==> src/rtl/fp_dispatch.sv <==
// Host-side dispatcher for the FP adder: accepts operand pairs, issues one request at a time,
// and queues each result (or timeout error) into a small FIFO for the host to drain.
module fp_dispatch #(
    parameter int unsigned DEPTH   = 4,
    parameter int unsigned TIMEOUT = 64
) (
    input  logic                       clk,
    input  logic                       n_rst,
    input  logic                       cmd_valid,
    output logic                       cmd_ready,
    input  logic [31:0]                cmd_op1,
    input  logic [31:0]                cmd_op2,
    input  logic                       cmd_sub,
    output logic                       add_serv,
    output logic [31:0]                op1,
    output logic [31:0]                op2,
    input  logic [31:0]                add_result,
    input  logic                       add_done,
    input  logic                       add_overflow,
    input  logic                       add_busy,
    output logic                       res_valid,
    output logic [31:0]                res_data,
    output logic                       res_ovf,
    output logic                       res_err,
    input  logic                       res_pop,
    output logic [$clog2(DEPTH):0]     res_count
);

    localparam int unsigned PtrW = $clog2(DEPTH);
    localparam int unsigned CntW = $clog2(DEPTH) + 1;
    localparam int unsigned TmoW = $clog2(TIMEOUT) + 1;

    typedef enum logic [0:0] {StIdle, StReq} state_e;

    state_e            state_q, state_d;
    logic              serv_q, serv_d;
    logic [31:0]       op1_q, op1_d;
    logic [31:0]       op2_q, op2_d;
    logic [TmoW-1:0]   tmo_q, tmo_d;

    logic              push;
    logic [31:0]       push_data;
    logic              push_ovf;
    logic              push_err;
    logic              pop;

    logic [PtrW-1:0]   wptr_q, rptr_q;
    logic [CntW-1:0]   count_q;
    logic [31:0]       data_mem [DEPTH];
    logic              ovf_mem  [DEPTH];
    logic              err_mem  [DEPTH];

    assign cmd_ready = (state_q == StIdle) && (count_q < CntW'(DEPTH)) && !add_busy;

    always_comb begin
        state_d   = state_q;
        serv_d    = serv_q;
        op1_d     = op1_q;
        op2_d     = op2_q;
        tmo_d     = tmo_q;
        push      = 1'b0;
        push_data = 32'h0;
        push_ovf  = 1'b0;
        push_err  = 1'b0;
        unique case (state_q)
            StIdle: begin
                if (cmd_valid && cmd_ready) begin
                    op1_d   = cmd_op1;
                    // Subtraction is issued as an add with B's sign flipped.
                    op2_d   = {cmd_op2[31] ^ cmd_sub, cmd_op2[30:0]};
                    serv_d  = 1'b1;
                    tmo_d   = '0;
                    state_d = StReq;
                end
            end
            StReq: begin
                if (add_done) begin
                    push      = 1'b1;
                    push_data = add_result;
                    push_ovf  = add_overflow;
                    serv_d    = 1'b0;
                    state_d   = StIdle;
                end else if (tmo_q == TmoW'(TIMEOUT - 2)) begin
                    // Counter would reach TIMEOUT-1 on this edge: give up.
                    push      = 1'b1;
                    push_err  = 1'b1;
                    serv_d    = 1'b0;
                    state_d   = StIdle;
                end else begin
                    tmo_d = tmo_q + TmoW'(1);
                end
            end
            default: begin
                state_d = StIdle;
                serv_d  = 1'b0;
            end
        endcase
    end

    always_ff @(posedge clk or negedge n_rst) begin
        if (!n_rst) begin
            state_q <= StIdle;
            serv_q  <= 1'b0;
            op1_q   <= 32'h0;
            op2_q   <= 32'h0;
            tmo_q   <= '0;
        end else begin
            state_q <= state_d;
            serv_q  <= serv_d;
            op1_q   <= op1_d;
            op2_q   <= op2_d;
            tmo_q   <= tmo_d;
        end
    end

    assign add_serv = serv_q;
    assign op1      = op1_q;
    assign op2      = op2_q;

    assign pop = res_pop && (count_q != '0);

    always_ff @(posedge clk) begin
        if (push) begin
            data_mem[wptr_q] <= push_data;
            ovf_mem[wptr_q]  <= push_ovf;
            err_mem[wptr_q]  <= push_err;
        end
    end

    always_ff @(posedge clk or negedge n_rst) begin
        if (!n_rst) begin
            wptr_q  <= '0;
            rptr_q  <= '0;
            count_q <= '0;
        end else begin
            if (push) wptr_q <= wptr_q + PtrW'(1);
            if (pop)  rptr_q <= rptr_q + PtrW'(1);
            if (push && !pop)      count_q <= count_q + CntW'(1);
            else if (pop && !push) count_q <= count_q - CntW'(1);
        end
    end

    assign res_valid = (count_q != '0);
    assign res_count = count_q;
    assign res_data  = res_valid ? data_mem[rptr_q] : 32'h0;
    assign res_ovf   = res_valid ? ovf_mem[rptr_q]  : 1'b0;
    assign res_err   = res_valid ? err_mem[rptr_q]  : 1'b0;

endmodule
==> config.mk <==
export PLATFORM = asap7
export DESIGN_NAME = fp_dispatch
export DESIGN_NICKNAME = d
export VERILOG_FILES = /design/src/rtl/fp_dispatch.sv
export SDC_FILE = /design/constraint.sdc
export NUM_CORES = 1
export LEC_CHECK = 0
export BUFFER_PORTS_ARGS = -buffer_cell BUFx4_ASAP7_75t_R
export CORE_AREA = 1 1 18.2 18.4
export CORNER = WC
export CTS_CLUSTER_DIAMETER = 10
export DETAILED_ROUTE_END_ITERATION = 7
export DIE_AREA = 0 0 19.2 19.4
export PLACE_DENSITY = 0.72
export SLEW_MARGIN = 40
export SYNTH_ARGS = -nofsm -noshare
export SYNTH_HDL_FRONTEND = slang
export SYNTH_SLANG_ARGS = --single-unit
==> constraint.sdc <==
# times in ps, capacitances in fF
create_clock -name clk -period 690 [get_ports clk]
set_input_delay 69 -clock clk [delete_from_list [all_inputs] [get_ports clk]]
set_output_delay 69 -clock clk [all_outputs]
set_load 5 [all_outputs]
==> impl.org, run 1 <==
** Synth
- The mapped netlist covers 144.7 µm².
- For this run, the leading register cell type out of synthesis is DFFHQNx1.
- By area, the combinational part of the netlist is dominated by compound AO/OA/AOI/OAI gates.
- Most frequent cells after synthesis :: AO21x1 (191), INVx1 (144), NOR2x1 (138), DFFHQNx1 (136), AND3x1 (101)
- The synthesized design spends more area on one cell type than any other, namely DFFHQNx1.
- Summing the areas of all fa, ha and maj instances in the mapped netlist gives 0% of the synthesized area.
- AO21x1 is the most common cell in the netlist.
- Counting flops with an async set or reset pin after synthesis yields a share of 37.04%.
- The synthesized netlist devotes 21.40% of its cell area to compound gates.
- Sequential cell area fraction in the yosys report :: 48.37%
- The synthesized netlist devotes 19.85% of its cell area to simple gates.
- Counting distinct cell types in the post-synthesis netlist gives 27.
- Of the total synthesized cell area, the portion taken by XOR and XNOR cells is 1.219%.
- For this run, the number of Yosys warnings is 1.
- After synthesis the netlist holds a flip-flop and latch count of 216.
- Averaged over all synthesized cells, the footprint is 0.1318 µm².
- Proportion of netlist area held by the largest area contributor :: 27.41%
- The cell count after synthesis came out at 1098.
- By area the synthesized netlist is led by DFFHQNx1 (27%), DFFASRHQNx1 (21%), AO21x1 (12%).

** Power and ir drop
- The share of total power dissipated in the clock network is 13.0%.
- Largest vdd supply drop :: 3.309 mV
- For this design the total switching power over the nets is 621.6 µW.
- In this run, flip-flops and latches consume 37.1% of the power.
- Switching share of power :: 36.04%
- Internal power summed over all cells :: 1.101 mW
- Combinational logic is responsible for 49.9% of the overall power.
- Dividing total power by cell area gives a power density of 9343 nW/µm².
- The analysis attributes to cell leakage a power of 2276 nW.

** Floorplanning
- In this run the horizontal extent of the chip is 19.20 µm.
- Initial Utilization :: 48.76%
- Placeable core region :: 296.7 µm²
- The initialized floorplan defines 64 standard-cell rows.
- Vertical extent of the die :: 19.40 µm
- The die covers 372.5 µm².
- Pin placement for this block handled 208 I/O pins.

** Final layout
- Number of antenna repair diodes :: 0
- The area growth from synthesis to layout is 27.59%.
- Final net count :: 1563
- Of the cells placed in the final design, the portion with a size suffix greater than 1 is 35.02%.

** Timing
- Final number of max-transition violations :: 0
- The smallest clock period supported by the final layout is computed as 606.9 ps.
- Final WS setup :: 83.11 ps
- Final Hold Viols :: 0
- Setup repair after global routing missed its margin :: no
- FMAX :: 1648 MHz
- At the pin with the least slew margin, the transition time is 169.2 ps.
- Adding up every negative setup slack in the final design gives 0 ps.
- Share of the clock period used by the worst path after layout :: 87.95%
- Final clock skew :: 11.29 ps
- Setup violations remaining at the end of the flow were counted as 0.
- In this run the tightest slew margin relative to its limit is 47.12%.

** Worst setup path
- Of all nets on the critical path, the largest fanout is 14.
- For the worst setup path, the data required time is 621 ps.
- Data on the critical path arrives at its endpoint at 538 ps.
- Logic depth of the worst register-to-register path :: 8
- End of the worst register-to-register path :: data_mem[2][30]$_DFFE_PP_
- The critical path is of the flip-flop to output port type.
- The startpoint identified for the worst register-to-register timing path is tmo_q[2]$_DFFE_PN0P_.
- The worst setup path is launched from a flip-flop.
- Slack of the worst reg-to-reg path :: 116 ps
- STA classifies the critical path endpoint as an output port.

** Global route
- Global-route wire length before repair :: 4.742 mm
- Combined global-route utilization of all metal layers :: 9.563%
- Largest net degree at the start of global routing :: 69
- The number of global-route vias before repair was 9602.
- Summed over all layers, the global routing overflow is 0.

** Route
- DRT Wirelength :: 3.053 mm
- Number of vias per cell after detailed routing :: 6.680
- Detailed-routing iteration count for the pre-antenna-repair pass :: 4
- DRT antenna net count :: 0
- After detailed routing, the average wire length per cell comes to 1.900 µm.
- For this block, the initial DRC count from the detailed router was 287.
- The routed layout has 10.73k vias.
- In the routed design, unresolved DRC markers number 0.

** Outcome
- Outcome :: finished, final reports clean

** Clock network
- Cell chosen for the clock root :: BUFx4
- Clock latency on the worst-skew pair, taken at its later pin, is 143 ps.
- Clk sinks :: 216
- Number of buffers added by the clock tree synthesis step :: 27
- TritonCTS built the clock tree.
- The number of setup buffers added after CTS is 0.
- Number of buffers on the longest clock path :: 3
- Register clock-pin slew on the reported worst setup and hold paths :: 24 ps
- CTS built an H-tree with a depth of 1.

** Placed design
- The HPWL after detailed placement is 1.895 mm.
- Routability-driven placement finished with a final weighted congestion of 0.5491.
- In this run the tool buffered the top-level ports with 207 buffer cells.
- Worst Setup Slack post-DPL :: 143.3 ps

** Min path
- Number of stages on the worst hold path :: 3
- The min-delay analysis places its worst path in the category input pin to flip-flop.
- Launch instance of the worst min-delay path :: add_result[3]
- For hold timing, the worst endpoint is data_mem[1][3]$_DFFE_PP_.

** Job
- Across the run, the number of max-cap violations was 0.
## worst max-delay path, stage by stage (launching register included)
cell	delay, ps
DFFASRHQNx1	99
BUFx2	66
BUFx6f	46
BUFx6f	35
OA211x2	58
OA21x2	41
BUFx4	49
## cells in the final DEF (no fill, tap or decap), types with 37 or more instances in the layout
master / count
DFFASRHQNx1: 80
NOR2x1: 138
BUFx4: 213
OA211x2: 69
AO21x1: 191
NAND2x1: 72
TIEHIx1: 80
INVx1: 144
OA21x2: 37
DFFHQNx1: 136
BUFx2: 114
AND3x1: 101
## sequential cells by signal (all words and copies together), names as in the netlist
register	cells
add_serv	1
data_mem	128
err_mem	4
op1	32
op2	32
ovf_mem	4
res_count	3
rptr_q	2
state_q	1
tmo_q	7
wptr_q	2
## metal layers
layer	part of all wire (%)	wire length [µm]	track usage (%)
M3	46	1391	17.65
M2	37	1143	22.70
M5	3.8	115	2.509
M4	13	402	4.367
M6	0	0	0
M7	0	0	0
## power groups by stage
stage                     Combinational, mW  Sequential (mW)  Clock (mW)
after floorplan                       0.648            0.640           0
after global placement                0.830            0.649           0
after detailed placement              0.837            0.649           0
after CTS                             0.846            0.640       0.226
after global routing                  0.899            0.649       0.236
final                                 0.861            0.640       0.224
## logic make-up after synthesis
group	Yosys count
other	1
AO/OA/AOI/OAI	317
buffers and inverters	227
flip-flops	216
XOR/XNOR	11
AND/OR/NAND/NOR	326
## worst max-delay path by stage
stage                                      endpoint                   from  depth (start not counted)
after detailed placement   data_mem[1][3]$_DFFE_PP_   tmo_q[4]$_DFFE_PN0P_                          6
after CTS                                   res_ovf  rptr_q[0]$_DFFE_PN0P_                          4
after floorplan           data_mem[3][22]$_DFFE_PP_   tmo_q[4]$_DFFE_PN0P_                          7
final                                  res_data[13]  rptr_q[0]$_DFFE_PN0P_                          6
after global routing                   res_data[14]  rptr_q[0]$_DFFE_PN0P_                          6
after global placement    data_mem[1][18]$_DFFE_PP_   tmo_q[4]$_DFFE_PN0P_                          6
## through the flow
step	cell area, µm²	hold WS (ps)	total power, mW	utilization (%)	instances
6_report	184.6	4.991	1.725	62.21	1607
3_5_place_dp	168.9	69.77	1.487	56.93	1452
2_1_floorplan	148.1	40.75	1.288	-	1177
3_3_place_gp	168.0	96.91	1.479	56.61	1447
4_1_cts	180.6	0.01901	1.712	60.85	1575
5_1_grt	184.6	0.03579	1.784	62.21	1607
## what timing repair did
item,in CTS,in global routing
hold buffers,74,20
resized for setup,0,0
endpoints found under the hold margin,114,61
## layout make-up
class	instances	area, µm²
Clock buffer	45	5.992
Clock inverter	4	0.2624
Multi-Input combinational cell	654	61.45
Tie cell	80	3.499
Tap cell	128	3.732
Inverter	144	6.328
Sequential cell	216	69.98
Timing Repair Buffer	336	33.36
Fill cell	1484	112.1
No activity file was read; power rests on OpenSTA's default activity.
==> run 2: changes to the inputs <==
--- a/config.mk
+++ b/config.mk
@@ -6,12 +6,14 @@
 export NUM_CORES = 1
 export LEC_CHECK = 0
 export BUFFER_PORTS_ARGS = -buffer_cell BUFx4_ASAP7_75t_R
-export CORE_AREA = 1 1 18.2 18.4
+export CELL_PAD_IN_SITES_DETAIL_PLACEMENT = 0
+export CELL_PAD_IN_SITES_GLOBAL_PLACEMENT = 1
+export CORE_AREA = 1 1 19.3 19.5
 export CORNER = WC
 export CTS_CLUSTER_DIAMETER = 10
 export DETAILED_ROUTE_END_ITERATION = 7
-export DIE_AREA = 0 0 19.2 19.4
-export PLACE_DENSITY = 0.72
+export DIE_AREA = 0 0 20.3 20.5
+export PLACE_DENSITY = 0.79
 export SLEW_MARGIN = 40
 export SYNTH_ARGS = -nofsm -noshare
 export SYNTH_HDL_FRONTEND = slang
==> run 2 against run 1 <==
Net effect:
- via count fell by 2.9%
- first-iteration DRC count fell by 37%
- register-to-register slack got worse by 19 ps
- utilization fell by 7.2 points
- clock skew rose by 1.3 ps
==> impl.org, run 2 (synthesis gave the netlist of run 1 again) <==
** Worst setup path
- Data required time of the worst path :: 621 ps (about the same)
- Crit path cell chain: NAND3x1, BUFx5, OA21x2, BUFx4 (was BUFx2, BUFx6f, BUFx6f, OA211x2, OA21x2, BUFx4).
- The data arrival time at the worst-slack endpoint came to 576 ps (was 538 ps).
- Setup Crit Path Kind :: flip-flop to output port (unchanged)
- The critical-path maximum fanout came to 25 (was 14).
- The startpoint kind of the worst setup timing path was a flip-flop (unchanged).
- Worst reg2reg startpoint :: tmo_q[4]$_DFFE_PN0P_ (was tmo_q[2]$_DFFE_PN0P_)
- The stage delay of the slowest cell on the critical path was 125 ps (was 99 ps).
- Capturing element type of the critical path :: output port (unchanged)
- The cell type of the slowest stage on the worst timing path was DFFASRHQNx1 (unchanged).
- Worst setup path startpoint :: res_count[0]$_DFFE_PN0P_ (was rptr_q[0]$_DFFE_PN0P_)

** Route
- DRT Wirelength :: 3.067 mm (was 3.053 mm)
- The number of antenna-violating nets in the routed design was 0 (unchanged).
- The first-pass iteration count of the detailed router is 4 (unchanged).
- The wire length per cell was 1.910 µm (was 1.900 µm).
- The mean number of vias per cell is 6.489 (was 6.680).
- DRC marker count from the first detailed-route iteration :: 182 (was 287)
- Drt drc :: 0 (unchanged)
- Count of vias placed by the detailed router :: 10.42k (was 10.73k)

** Final layout
- Layout-stage area growth over the synthesis result :: 27.38% (was 27.59%)
- The flip-flop count of the largest register after layout was 128 (unchanged).
- The share of post-route cells with drive strength above 1 is 34.42% (was 35.02%).
- The final net count is 1555 (was 1563).
- Leading cell types in the layout, fill and taps excluded :: BUFx4 (210), AO21x1 (191), INVx1 (147), NOR2x1 (138), DFFHQNx1 (136) (was BUFx4 (213), AO21x1 (191), INVx1 (144), NOR2x1 (138), DFFHQNx1 (136))
- Final design utilization :: 55.00% (was 62.21%)
- Layout Cell Area excl Fill :: 184.3 µm² (was 184.6 µm²)
- Commonest non-fill, non-tap cell in the layout :: BUFx4 (unchanged)
- The diode insertion count for antenna repair came to 0 (unchanged).
- Largest register by flop count :: data_mem (unchanged)

** Min path
- Hold Path Class :: input pin to flip-flop (unchanged)
- The beginning of the worst hold path was add_result[24] (was add_result[3]).

** Power and ir drop
- The leakage dissipation came to 2261 nW (was 2276 nW).
- Largest vdd supply drop :: 2.431 mV (was 3.309 mV)
- The final total power came to 1.736 mW (was 1.725 mW).
- The total power divided by cell area was 9421 nW/µm² (was 9343 nW/µm²).

** Global route
- The number of global-route vias before repair came to 9697 (was 9602).
- The global-route wire length before repair was 4.800 mm (was 4.742 mm).
- Largest net degree at the start of global routing :: 105 (was 69)
- Total grt overflow :: 0 (unchanged)
- Combined global-route utilization of all metal layers :: 8.738% (was 9.563%)

** Timing
- Worst slew slack as a fraction of its limit :: 43.57% (was 47.12%)
- The accumulated negative setup slack was 0 ps (unchanged).
- The fmax is 1551 MHz (was 1648 MHz).
- Share of the clock period used by the worst path after layout :: 93.46% (was 87.95%)
- Number of setup violations in the final report :: 0 (unchanged)
- Worst slew pin tran :: 180.6 ps (was 169.2 ps)
- Final clock skew :: 12.57 ps (was 11.29 ps)
- The count of final hold-check violations was 0 (unchanged).
- Post-layout minimum cycle time :: 644.9 ps (was 606.9 ps)
- Setup repair after global routing missed its margin :: no (unchanged)
- The count of pins over their slew limit was 0 (unchanged).

** Placed design
- Area post-placement :: 168.2 µm² (was 168.9 µm²)
- The HPWL after detailed placement was 1.901 mm (was 1.895 mm).
- Number of port buffers :: 207 (unchanged)
- Routability congestion estimate from global placement :: 0.5415 (was 0.5491)

** Clock network
- The clock edge transition at the registers on the reported setup and hold paths was 24 ps (about the same).
- The number of buffers created by CTS was 28 (was 27).
- Number of post-CTS setup repair buffers :: 0 (unchanged)
- The clock tree from TritonCTS is built (unchanged).
- Clk sinks :: 216 (unchanged)
- Cell chosen for the clock root :: BUFx4 (unchanged)
- The hold buffer count at CTS is 74 (unchanged).
- Worst skew pair latency :: 144 ps (was 143 ps)
- Count of H-tree levels built during CTS :: 1 (unchanged)
- The deepest clock path buffer count came to 3 (unchanged).

** Floorplanning
- Horizontal die dimension :: 20.30 µm (was 19.20 µm)
- Number of ports placed on the die boundary :: 208 (unchanged)
- The number of placement rows was 68 (was 64).
- Initial Utilization :: 43.18% (was 48.76%)
- Vertical extent of the die :: 20.50 µm (was 19.40 µm)
- Area enclosed by the die boundary :: 416.2 µm² (was 372.5 µm²)
- Placeable core region :: 335.1 µm² (was 296.7 µm²)

** Outcome
- Outcome :: finished, final reports clean (unchanged)

** Job
- Max-cap violation count :: 0 (unchanged)
## run 2: where the power goes
| group | internal, mW | switching, mW | total [mW] |
|---|---|---|---|
| Sequential | 0.547 | 0.0910 | 0.638 |
| Combinational | 0.432 | 0.428 | 0.862 |
| Clock | 0.132 | 0.104 | 0.236 |
| Total | 1.11 | 0.623 | 1.74 |
## run 2: metrics by stage
step                      hold WS [ps]  setup WS (ps)  std cells
after floorplan                  40.75          194.3       1177
after global placement           98.55          121.6       1455
after detailed placement         99.92          111.8       1455
after CTS                       0.3580          42.87       1578
after global routing            0.1587          17.29       1606
final                            6.786          45.14       1606
## run 2: critical path, delay by kind of cell, from the launching register on
kind | cells | cell delay, ps
and+or+nand+nor | 1 | 106
AOI/OAI and AO/OA | 1 | 49
buffers and inverters | 2 | 141
DFF | 1 | 125
## run 2: final cells by class
class                      instances  area, µm²
tie                               80      3.499
fill                            1768      150.8
tap                              136      3.966
timing repair buffer             327      32.46
sequential                       216      69.98
clock buffer                      43      6.269
inverter                         144      6.313
multi-input combinational        654      61.45
clock inverter                     6     0.3645
## run 2: path summary, 6_finish.rpt
kind,endpoint,slack [ps],depth (start not counted)
setup / recovery,res_data[2],45,4
hold / removal,data_mem[0][24]$_DFFE_PP_,7,3
setup reg to reg,data_mem[0][15]$_DFFE_PP_,98,6
hold reg to reg,tmo_q[0]$_DFFE_PN0P_,100,1
max in group asynchronous,op1[26]$_DFFE_PN0P_,620,4
min in group asynchronous,op2[10]$_DFFE_PN0P_,15,4
## run 2: per-layer routing
| metal | vias up | wire length [µm] | global-route usage [%] |
|---|---|---|---|
| M6 | 0 | 0 | 0 |
| M4 | 121 | 370 | 4.469 |
| M7 | - | 0 | 0 |
| M1 | 4214 | - | - |
| M5 | 2 | 96 | 1.813 |
| M2 | 5551 | 1258 | 20.42 |
| M3 | 534 | 1343 | 16.28 |
